**config.mk**
```make
export PLATFORM = ihp-sg13g2
export DESIGN_NAME = magnitude_search_flat
export DESIGN_NICKNAME = d
export VERILOG_FILES = /design/src/rtl/magnitude_search_if.sv /design/src/rtl/magnitude_search.sv /design/src/flat_wrapper.sv
export SDC_FILE = /design/constraint.sdc
export NUM_CORES = 1
export LEC_CHECK = 0
export BUFFER_PORTS_ARGS = -buffer_cell sg13g2_buf_1
export CELL_PAD_IN_SITES_DETAIL_PLACEMENT = 0
export CELL_PAD_IN_SITES_GLOBAL_PLACEMENT = 1
export CORE_UTILIZATION = 25
export DETAILED_ROUTE_END_ITERATION = 8
export PLACE_DENSITY = 0.61
export SYNTH_ARGS = -nofsm -noshare
export SYNTH_HDL_FRONTEND = slang
export SYNTH_SLANG_ARGS = --single-unit
```
**constraint.sdc**
```tcl
create_clock -name clk -period 1.6 [get_ports clk]
set_clock_uncertainty 0.2 [all_clocks]
set_input_delay 0.24 -clock clk [delete_from_list [all_inputs] [get_ports clk]]
set_output_delay 0.24 -clock clk [all_outputs]
set_load 0.01 [all_outputs]
```
**src/rtl/magnitude_search_if.sv**
```systemverilog
// Comparator-side bundle for magnitude_search: start request, comparator flags and result outputs.
// master = search controller, slave = start source / comparator / LED side.
interface magnitude_search_if #(
  parameter int WIDTH = 4
);
  logic             start;
  logic             a_greater_b;
  logic             a_lesser_b;
  logic             a_equal_b;
  logic [WIDTH-1:0] probe;
  logic             busy;
  logic             done;
  logic             found;
  logic [WIDTH-1:0] value;
  logic [3:0]       steps;
  logic             error;

  modport master (
    input  start, a_greater_b, a_lesser_b, a_equal_b,
    output probe, busy, done, found, value, steps, error
  );

  modport slave (
    output start, a_greater_b, a_lesser_b, a_equal_b,
    input  probe, busy, done, found, value, steps, error
  );
endinterface

```
**src/rtl/magnitude_search.sv**
```systemverilog
// Binary-search controller that recovers a hidden WIDTH-bit operand from gt/lt/eq comparator flags.
// Optional FLAG_CHECK_EN: non-one-hot flags abort the search with error set.
module magnitude_search #(
  parameter int WIDTH           = 4,
  parameter int COMPARE_LATENCY = 0
) (
  input  logic               clk,
  input  logic               rst_n,
  magnitude_search_if.master bus
);
  typedef enum logic [2:0] {S_IDLE, S_LOAD, S_WAIT, S_SAMPLE, S_DONE, S_FAIL} state_e;

  localparam logic [WIDTH-1:0] MAXV       = '1;
  localparam int               WCW        = (COMPARE_LATENCY < 1) ? 1 : $clog2(COMPARE_LATENCY + 1);
  localparam logic [3:0]       STEP_LIMIT = 4'(WIDTH + 1);

  state_e           state_q, state_d;
  logic [WIDTH-1:0] lo_q, lo_d, hi_q, hi_d;
  logic [WIDTH-1:0] probe_q, probe_d, value_q, value_d;
  logic [WCW-1:0]   wait_q, wait_d;
  logic [3:0]       steps_q, steps_d;
  logic             found_q, found_d;
  logic             err_q, err_d;
  logic [WIDTH:0]   mid_sum;
  logic             busy, done;

  always_ff @(posedge clk) begin
    if (!rst_n) begin
      state_q <= S_IDLE;
      lo_q    <= '0;
      hi_q    <= '0;
      probe_q <= '0;
      value_q <= '0;
      wait_q  <= '0;
      steps_q <= '0;
      found_q <= 1'b0;
      err_q   <= 1'b0;
    end else begin
      state_q <= state_d;
      lo_q    <= lo_d;
      hi_q    <= hi_d;
      probe_q <= probe_d;
      value_q <= value_d;
      wait_q  <= wait_d;
      steps_q <= steps_d;
      found_q <= found_d;
      err_q   <= err_d;
    end
  end

  // Midpoint at WIDTH+1 bits so lo+hi cannot wrap.
  assign mid_sum = {1'b0, lo_q} + {1'b0, hi_q};

  always_comb begin
    state_d = state_q;
    lo_d    = lo_q;
    hi_d    = hi_q;
    probe_d = probe_q;
    value_d = value_q;
    wait_d  = wait_q;
    steps_d = steps_q;
    found_d = found_q;
    err_d   = err_q;
    case (state_q)
      S_IDLE: begin
        if (bus.start) begin
          state_d = S_LOAD;
          found_d = 1'b0;
          value_d = '0;
          steps_d = '0;
          err_d   = 1'b0;
          lo_d    = '0;
          hi_d    = MAXV;
        end
      end
      S_LOAD: begin
        probe_d = WIDTH'(mid_sum >> 1);
        wait_d  = WCW'(COMPARE_LATENCY);
        state_d = S_WAIT;
      end
      S_WAIT: begin
        if (wait_q == '0) state_d = S_SAMPLE;
        else              wait_d  = wait_q - WCW'(1);
      end
      S_SAMPLE: begin
        steps_d = steps_q + 4'd1;
`ifdef FLAG_CHECK_EN
        if (!$onehot({bus.a_greater_b, bus.a_lesser_b, bus.a_equal_b})) begin
          err_d   = 1'b1;
          state_d = S_FAIL;
        end else
`endif
        if (bus.a_equal_b) begin
          value_d = probe_q;
          found_d = 1'b1;
          state_d = S_DONE;
        end else if (bus.a_greater_b) begin
          if (probe_q == MAXV) begin
            state_d = S_FAIL;
          end else begin
            lo_d    = probe_q + WIDTH'(1);
            state_d = (lo_d > hi_q || steps_d == STEP_LIMIT) ? S_FAIL : S_LOAD;
          end
        end else begin
          // lt, or no flag at all, narrows from above
          if (probe_q == '0) begin
            state_d = S_FAIL;
          end else begin
            hi_d    = probe_q - WIDTH'(1);
            state_d = (lo_q > hi_d || steps_d == STEP_LIMIT) ? S_FAIL : S_LOAD;
          end
        end
      end
      S_DONE:  state_d = S_IDLE;
      S_FAIL:  state_d = S_IDLE;
      default: state_d = S_IDLE;
    endcase
  end

  always_comb begin
    busy = 1'b0;
    done = 1'b0;
    case (state_q)
      S_LOAD, S_WAIT, S_SAMPLE: busy = 1'b1;
      S_DONE, S_FAIL:           done = 1'b1;
      default: ;
    endcase
  end

  assign bus.probe = probe_q;
  assign bus.busy  = busy;
  assign bus.done  = done;
  assign bus.found = found_q;
  assign bus.value = value_q;
  assign bus.steps = steps_q;
`ifdef FLAG_CHECK_EN
  assign bus.error = err_q;
`else
  assign bus.error = 1'b0;
`endif

endmodule
```
**src/flat_wrapper.sv**
```systemverilog
// flat-port wrapper written by rule: the top's interface ports become plain ports
module magnitude_search_flat 
#(
  parameter int WIDTH           = 4,
  parameter int COMPARE_LATENCY = 0
)
  (clk, rst_n, bus_start, bus_a_greater_b, bus_a_lesser_b, bus_a_equal_b, bus_probe, bus_busy, bus_done, bus_found, bus_value, bus_steps, bus_error);
  magnitude_search_if #(.WIDTH(WIDTH)) bus_i ();
  input  logic clk;
  input  logic rst_n;
  input wire logic [$bits(bus_i.start)-1:0] bus_start;
  input wire logic [$bits(bus_i.a_greater_b)-1:0] bus_a_greater_b;
  input wire logic [$bits(bus_i.a_lesser_b)-1:0] bus_a_lesser_b;
  input wire logic [$bits(bus_i.a_equal_b)-1:0] bus_a_equal_b;
  output wire logic [$bits(bus_i.probe)-1:0] bus_probe;
  output wire logic [$bits(bus_i.busy)-1:0] bus_busy;
  output wire logic [$bits(bus_i.done)-1:0] bus_done;
  output wire logic [$bits(bus_i.found)-1:0] bus_found;
  output wire logic [$bits(bus_i.value)-1:0] bus_value;
  output wire logic [$bits(bus_i.steps)-1:0] bus_steps;
  output wire logic [$bits(bus_i.error)-1:0] bus_error;
  assign bus_i.start = bus_start;
  assign bus_i.a_greater_b = bus_a_greater_b;
  assign bus_i.a_lesser_b = bus_a_lesser_b;
  assign bus_i.a_equal_b = bus_a_equal_b;
  assign bus_probe = bus_i.probe;
  assign bus_busy = bus_i.busy;
  assign bus_done = bus_i.done;
  assign bus_found = bus_i.found;
  assign bus_value = bus_i.value;
  assign bus_steps = bus_i.steps;
  assign bus_error = bus_i.error;
  magnitude_search #(.WIDTH(WIDTH), .COMPARE_LATENCY(COMPARE_LATENCY)) u_core (.clk(clk), .rst_n(rst_n), .bus(bus_i));
endmodule
```
==> results by group, run 1 <==
Status
  • Run status: completed

Layout
  • Final nets: 247
  • Most common cell after layout, fill and taps aside: buf_1
  • Share of cells above drive strength 1: 6.28%
  • Most frequent cells in the layout: buf_1, a21oi_1, dfrbpq_1, tiehi, nor2_1
  • Finished Core Util: 29.5%
  • Antenna diodes: 0
  • Fin area: approximately 3200 sq um
  • Syn-to-layout area delta: 13.0%

Synth
  • Synth top area share: 42.0%
  • Syn Inst Count: 186
  • Sequential fraction of the synthesis area: 42.0%
  • Leading area contributor after synthesis: dfrbpq_1
  • Avg Inst Size Synth: 15.1 sq um
  • Number of synthesized register bits: 24
  • Count of unique library cells instantiated by Yosys: 34
  • Top post-synthesis cells by area: dfrbpq_1, a21oi_1, o21ai_1
  • Post-Syn Area: approximately 2800 sq um
  • Yosys warning count: 1

Timing
  • Final-report hold violation count: 0
  • Max-fanout violation count: 0
  • Rel. slew slack: 89.4%
  • Peak Freq: 0.726 GHz
  • Setup TNS: 0 ns
  • Post-route clock period utilization: between 80% and 90%
  • Final Setup Violations: 0
  • Hold slack: 0.0878 ns
  • Max Slew Vio Count: 0
  • Post-route minimum period: 1.38 ns
  • RSZ-0062 raised after global routing: false
  • Actual slew at the worst max-slew pin: ~0.27 ns

CTS
  • Worst skew pair latency: 0.20 ns
  • Post-CTS Setup Bufs: 0
  • H-tree Lvls: 2
  • TritonCTS buffer count: 5
  • Post-CTS Hold Buffers: 0
  • Post_cts resized: 0
  • Clk pin slew, worst setup/hold paths: 0.05 ns
  • CTS Buffer Depth: 2
  • CTS Sinks: 24
  • Root Driver: buf_4
  • CTS tree: done

Power and ir drop
  • Switch Pwr: 314 uW
  • Seq pwr share: 64.3%
  • Switching Fraction: a little under a quarter
  • Worst ir drop on vdd: 0.00263 V
  • PwrDens: 439 nW/um^2
  • Clock power share: a little under a fifth
  • Internal power: 1.07 mW
  • Comb power frac: between 10% and 20%
  • Static leakage: 478 nW

Floorplanning
  • Boundary Pins: 22
  • Placement Rows: 27
  • Core area: 10700 sq um
  • Die Area: around 20000 sq um
  • Die width: 141 um
  • Die Height: 141 um
  • Tap cell count: 0
  • Initial Util: 26.1%

Worst setup path
  • Worst path required time: 1.44 ns
  • WP data arrival: 1.22 ns
  • Crit-path cells: and2_1, nor2b_2, buf_1, nand2_1, a221oi_1
  • Critical-path maximum fanout: 8
  • Startpoint Class: register
  • CP Capture Type: register
  • Worst stage delay on the critical path: 0.28 ns
  • Bufs and invs on worst path: 1
  • Crit Path Class: register to register
  • Slowest-stage cell, CP: dfrbpq_1
  • Cell family with most CP delay: simple AND/OR/NAND/NOR gates

Global routing
  • Pin count of the biggest net entering global routing: 9
  • GRT Total Usage: 4.02%
  • First-pass GRT wire length: 8780 um
  • Vias in the first global route: 1411
  • Initial antenna violation count: 0
  • Grt ovf: 0

Drt
  • Routed Antenna Nets: 0
  • Routed Wire Length: 5490 um
  • Number of DRC markers in iteration 0: 38
  • Pre-antenna DRT Iters: 4
  • Post-DR vias/cell: 5.62
  • Avg WL per Cell: 23.0 um
  • Drt drc: 0
  • Via count: 1342

Run
  • Max Cap Viol: 0

Place
  • I/O Buffers: 19
  • RePlAce Congestion: roughly 0.45
  • Dpl hpwl: between 4000 and 5000 um
  • Area after DPL: 3090 sq um

Hold path
  • Hold WC Path Type: primary input to register
-- metrics by stage --
stage | setup slack [ns] | instances | total power, mW
final | 0.223 | 239 | 1.39
after floorplan | 0.438 | 209 | 1.08
after global routing | 0.106 | 239 | 1.46
after CTS | 0.227 | 239 | 1.40
after detailed placement | 0.246 | 234 | 1.15
after global placement | 0.247 | 234 | 1.15
-- routing by layer --
metal	wire [um]	part of all wire [%]	global-route usage [%]	up-vias
Metal1	-	-	-	748
Metal3	2440	44	6.62	6
Metal4	53	0.97	0	0
Metal2	3000	55	9.82	588
Metal5	0	0	0	-
-- power groups by stage --
stage | logic [mW] | clock network, mW | registers (mW)
6_report | 0.239 | 0.256 | 0.894
5_1_grt | 0.270 | 0.290 | 0.898
4_1_cts | 0.241 | 0.268 | 0.894
3_5_place_dp | 0.240 | 0 | 0.906
3_3_place_gp | 0.243 | 0 | 0.907
2_1_floorplan | 0.183 | 0 | 0.897
-- worst paths after layout --
| path | start | endpoint | slack, ns | depth (start not counted) |
|---|---|---|---|---|
| worst max-delay path | u_core.state_q[1] | u_core.state_q[2] | 0.22 | 5 |
| worst min register to register | u_core.hi_q[0] | u_core.hi_q[0] | 0.12 | 2 |
| worst min-delay path | rst_n | u_core.lo_q[3] | 0.09 | 3 |
| worst max register to register | u_core.state_q[1] | u_core.state_q[2] | 0.22 | 5 |
-- worst reg2reg max path: stages, from the launching register on --
cell and delay [ns]:
dfrbpq_1 0.28, and2_1 0.16, nor2b_2 0.21, buf_1 0.18, nand2_1 0.08, a221oi_1 0.11
-- registers in the layout, summed over array words and instances, names as in the netlist --
name	cells
u_core.bus.found	1
u_core.bus.probe	4
u_core.bus.steps	4
u_core.bus.value	4
u_core.hi_q	4
u_core.lo_q	4
u_core.state_q	3
-- logic make-up after synthesis --
kind of cell	synth area share, %
AND/OR/NAND/NOR	25.2
AO/OA/AOI/OAI	19.7
flip-flops	42.0
buffers and inverters	6.22
XOR/XNOR	5.70
other	0.518
multiplexers	0.648
-- layout make-up --
class	count	area, sq um
Sequential cell	24	1180
Clock buffer	5	72.6
Tie cell	25	181
Fill cell	744	7560
Timing Repair Buffer	34	250
Inverter	9	49.0
Multi-Input combinational cell	142	1440
-- cell usage after synthesis, drive strengths merged --
cell	instances
and3	2
xor2	4
nand2	8
mux2	1
dfrbpq	24
a21oi	27
nor2	17
nand2b	10
or4	1
nand3	6
a21o	1
o21ai	15
nand4	1
nor4	2
nand3b	5
a221oi	5
and2	6
nor2b	8
a22oi	7
tielo	1
or3	1
inv	9
tiehi	1
xnor2	7
nor3	5
or2	3
buf	9
No activity file was read; power rests on OpenSTA's default activity.
==> inputs of run 2 (changes only) <==
Settings changed: CORE_UTILIZATION 25 to 45, PLACE_DENSITY 0.61 to 0.92.
==> run 2 against run 1 <==
Critical path depth did not move. Clock power fell by 5%. Maximum frequency fell by 1.4%. Flip-flop and latch count did not move. Count of clock-buffer cells in the layout did not move. Global-route usage rose by 1.7 points. Power fell by 1.2%. Die area fell by 35%. Hold slack got worse by 0.0055 ns. Register-to-register slack got worse by 0.02 ns. Via count rose by 2.6%. Highest routed layer is now Metal5.
==> results by group, run 2 (synthesis results as in run 1) <==
Status
  • Run status: completed

Place
  • Area after DPL: 3080 sq um
  • RePlAce Congestion: 0.457
  • I/O Buffers: 19
  • Dpl hpwl: 3870 um

Layout
  • Share of cells above drive strength 1: 5.46%
  • Antenna diodes: 0
  • Syn-to-layout area delta: 12.6%
  • Fin area: 3160 sq um
  • Most common cell after layout, fill and taps aside: buf_1
  • Final nets: 246
  • Most frequent cells in the layout: buf_1, a21oi_1, dfrbpq_1, tiehi, nor2_1

Worst setup path
  • WP data arrival: ~1.3 ns
  • Worst path required time: about 1.5 ns
  • Startpoint Class: register
  • Crit path to: u_core.lo_q[3]
  • R2R depth: 5
  • Worst Setup SP: u_core.state_q[1]
  • Crit Path Class: register to register
  • Crit Reg-Reg Startpoint: u_core.state_q[1]
  • Reg-to-reg setup timing slack: 0.20 ns
  • CP Capture Type: register
  • R2R Path End: u_core.lo_q[3]
  • Critical-path maximum fanout: 8

Timing
  • Final-report hold violation count: 0
  • Rel. slew slack: 89.1%
  • Setup TNS: 0 ns
  • RSZ-0062 raised after global routing: false
  • Max Slew Vio Count: 0
  • Post-route clock period utilization: 87.2%
  • Post-route minimum period: between 1 and 1.5 ns
  • Actual slew at the worst max-slew pin: roughly 0.27 ns
  • Final Setup Violations: 0
  • Peak Freq: 0.716 GHz
  • Max-fanout violation count: 0

CTS
  • TritonCTS buffer count: 5
  • Worst skew pair latency: 0.19 ns
  • CTS tree: done
  • CTS Sinks: 24
  • Root Driver: buf_4
  • Post_cts resized: 0
  • Post-CTS Setup Bufs: 0
  • Post-CTS Hold Buffers: 0
  • Clk pin slew, worst setup/hold paths: 0.05 ns
  • H-tree Lvls: 2
  • CTS Buffer Depth: 2

Floorplanning
  • Die Height: 114 um
  • Die Area: 13000 sq um
  • Initial Util: 47.4%
  • Placement Rows: 20
  • Core area: slightly below 6000 sq um
  • Tap cell count: 0
  • Die width: ~110 um
  • Boundary Pins: 22

Power and ir drop
  • Static leakage: 179 nW
  • PwrDens: 435 nW/um^2
  • Worst ir drop on vdd: 0.00232 V

Drt
  • Avg WL per Cell: 20.6 um
  • Routed Antenna Nets: 0
  • Metal4 routed WL: 104 um
  • Post-DR vias/cell: around 5.8
  • Via count: approximately 1400
  • Pre-antenna DRT Iters: 4
  • Number of DRC markers in iteration 0: 67
  • Drt drc: 0
  • Routed Wire Length: 4900 um
  • DRT Metal2 WL: ~2600 um
  • WL Metal3: 2190 um

Global routing
  • Vias in the first global route: between 1000 and 1500
  • Grt ovf: 0
  • GRT Total Usage: under 10%
  • Initial antenna violation count: 0
  • First-pass GRT wire length: 8230 um
  • Pin count of the biggest net entering global routing: 9

Hold path
  • Hold WC Path Type: primary input to register
  • Min-delay src: rst_n

Run
  • Max Cap Viol: 0
run 2: per-layer routing:
layer | GRT usage (%) | vias up | share of wire [%]
Metal1 | - | 744 | -
Metal2 | 14.0 | 607 | 53
Metal3 | 9.28 | 24 | 45
Metal4 | 0.224 | 2 | 2.1
Metal5 | 0 | - | 0.39
run 2: power by group:
group | switching, mW | internal [mW]
clock network | 0.126 | 0.115
logic | 0.135 | 0.0997
registers | 0.0362 | 0.859
total | 0.297 | 1.07
run 2: worst min-delay path by stage:
stage | depth (start not counted) | end | slack [ns]
after floorplan | 2 | u_core.hi_q[0] | 0.07
after global placement | 2 | u_core.hi_q[0] | 0.10
after detailed placement | 2 | u_core.bus.steps[3] | 0.11
after CTS | 3 | u_core.bus.steps[3] | 0.07
after global routing | 3 | u_core.bus.steps[3] | 0.11
final | 3 | u_core.bus.steps[3] | 0.08
run 2: cell type report:
class | count | area, sq um
multi-input cells | 142 | 1440
inverters | 9 | 49.0
clock buffers | 5 | 72.6
repair buffers | 33 | 240
tie cells | 25 | 181
flip-flops and latches | 24 | 1180
fillers | 365 | 2760
run 2: per-stage QoR:
step / hold WS (ns) / utilization (%) / power [mW] / setup WS, ns / instances
after CTS: 0.0711 / 53.3 / 1.38 / 0.216 / 238
after floorplan: 0.0722 / - / 1.08 / 0.438 / 209
final: 0.0824 / 53.3 / 1.37 / 0.204 / 238
after detailed placement: 0.110 / 52.1 / 1.14 / 0.232 / 233
after global placement: 0.101 / 52.1 / 1.13 / 0.291 / 233
after global routing: 0.107 / 53.3 / 1.44 / 0.0865 / 238
run 2: critical path: stages, from the launching register on:
cell,delay (ns)
dfrbpq_1,0.28
and2_1,0.16
nor2b_2,0.21
buf_1,0.17
nand3b_1,0.13
a21oi_1,0.12
==> inputs of run 3 (changes only) <==
Settings changed: CORE_UTILIZATION 45 to 49, CTS_CLUSTER_SIZE from default to 8, PLACE_DENSITY 0.92 to 0.95.
Clock period 1.6 ns to 1.67 ns, I/O delays scaled along.
==> run 3 against run 2 <==
Register-to-register slack improved by 0.12 ns. Sequential share of layout area rose by 0.13 points. Largest power group unchanged. Die area shrank 5.7%.
==> results by group, run 3 (synthesis results as in run 1) <==
Status
  • Run status: completed

Run
  • Max Cap Viol: 0

CTS
  • Root Driver: buf_4
  • Post-CTS Setup Bufs: 0
  • TritonCTS buffer count: 5
  • Post-CTS Hold Buffers: 0
  • CTS Buffer Depth: 2
  • Post_cts resized: 0
  • Worst skew pair latency: 0.20 ns
  • CTS tree: done
  • Clk pin slew, worst setup/hold paths: 0.05 ns
  • H-tree Lvls: 2
  • CTS Sinks: 24

Floorplanning
  • Die Area: 12200 sq um
  • Placement Rows: 19
  • Die Height: 111 um
  • Tap cell count: 0
  • Core area: 5380 sq um
  • Boundary Pins: 22
  • Initial Util: a little over half
  • Die width: approximately 110 um

Timing
  • RSZ-0062 raised after global routing: false
  • Post-route clock period utilization: 80.5%
  • Setup TNS: 0 ns
  • Post-route minimum period: ~1.3 ns
  • Max Slew Vio Count: 0
  • Final-report hold violation count: 0
  • Peak Freq: around 0.74 GHz
  • Rel. slew slack: between 90% and 100%
  • Actual slew at the worst max-slew pin: 0.237 ns
  • Hold slack: 0.107 ns
  • Max-fanout violation count: 0
  • Final Setup Violations: 0

Drt
  • Avg WL per Cell: around 20 um
  • Post-DR vias/cell: 5.66
  • Pre-antenna DRT Iters: 4
  • Routed Antenna Nets: 0
  • Number of DRC markers in iteration 0: 83
  • Via count: 1336
  • Routed Wire Length: slightly below 5000 um
  • Drt drc: 0

Power and ir drop
  • Static leakage: 150 nW
  • PwrDens: 420 nW/um^2
  • Worst ir drop on vdd: between 0.008 and 0.009 V

Layout
  • Non-filler cells, final: between 200 and 250
  • Most common cell after layout, fill and taps aside: buf_1
  • Final nets: 244
  • Fin area: 3140 sq um
  • Antenna diodes: 0
  • Most frequent cells in the layout: buf_1, a21oi_1, dfrbpq_1, tiehi, nor2_1
  • Finished Core Util: 58.5%
  • Filler Cells Inserted: 307
  • Syn-to-layout area delta: 12.2%
  • Share of cells above drive strength 1: about 6.4%

Worst setup path
  • CP Capture Type: register
  • WP data arrival: roughly 1.2 ns
  • Worst path required time: 1.54 ns
  • Critical-path maximum fanout: 8
  • Crit Reg-Reg Startpoint: u_core.state_q[1]
  • Startpoint Class: register
  • Worst Setup SP: u_core.state_q[1]
  • Crit Path Class: register to register

Place
  • RePlAce Congestion: 0.474
  • I/O Buffers: 19
  • Area after DPL: 3070 sq um
  • Dpl hpwl: 3720 um
  • Inst Count DP: 231

Global routing
  • GRT Total Usage: 5.95%
  • First-pass GRT wire length: 8110 um
  • Vias in the first global route: 1358
  • Pin count of the biggest net entering global routing: 9
  • Grt ovf: 0
  • Initial antenna violation count: 0

Hold path
  • Min-delay src: bus_start
  • Hold WC Path Type: primary input to register
## run 3: cell count changes in the layout (fill, tap and decap cells not counted), sizes merged
cell / before / now
buf: 38 / 36
## run 3: area by class of cell
cell class	instances	area [sq um]	share of cell area, %
clock buffer	5	72.6	2.31
inverter	9	49.0	1.56
multi-input combinational	142	1440	45.7
tie	25	181	5.77
sequential	24	1180	37.4
timing repair buffer	31	229	7.27
## run 3: critical path, cell delays in order, from the launching register on
cell      delay (ns)
dfrbpq_1        0.29
and2_1          0.17
nor2b_2         0.20
buf_1           0.17
nand3b_1        0.11
a21oi_1         0.09
## run 3: where the power goes
group / internal, mW / total [mW] / switching, mW
Combinational: 0.0951 / 0.220 / 0.125
Clock: 0.111 / 0.242 / 0.131
Sequential: 0.823 / 0.859 / 0.0359
Total: 1.03 / 1.32 / 0.291
## run 3: routing by layer
metal / routed length [um] / track usage [%]
Metal4: 107 / 0
Metal5: 0 / 0
Metal3: 2190 / 9.62
Metal2: 2520 / 14.8
## run 3: final timing paths
kind | cells past startpoint | end | slack (ns)
setup / recovery | 5 | u_core.lo_q[2] | 0.33
hold reg to reg | 2 | u_core.hi_q[0] | 0.12
setup reg to reg | 5 | u_core.lo_q[2] | 0.33
hold / removal | 3 | u_core.state_q[0] | 0.11
## run 3: through the flow
step                power (mW)  worst slack (ns)
detailed placement        1.09             0.330
global placement          1.09             0.346
finish                    1.32             0.326
floorplan                 1.03             0.508
global route              1.39             0.214
CTS                       1.33             0.309
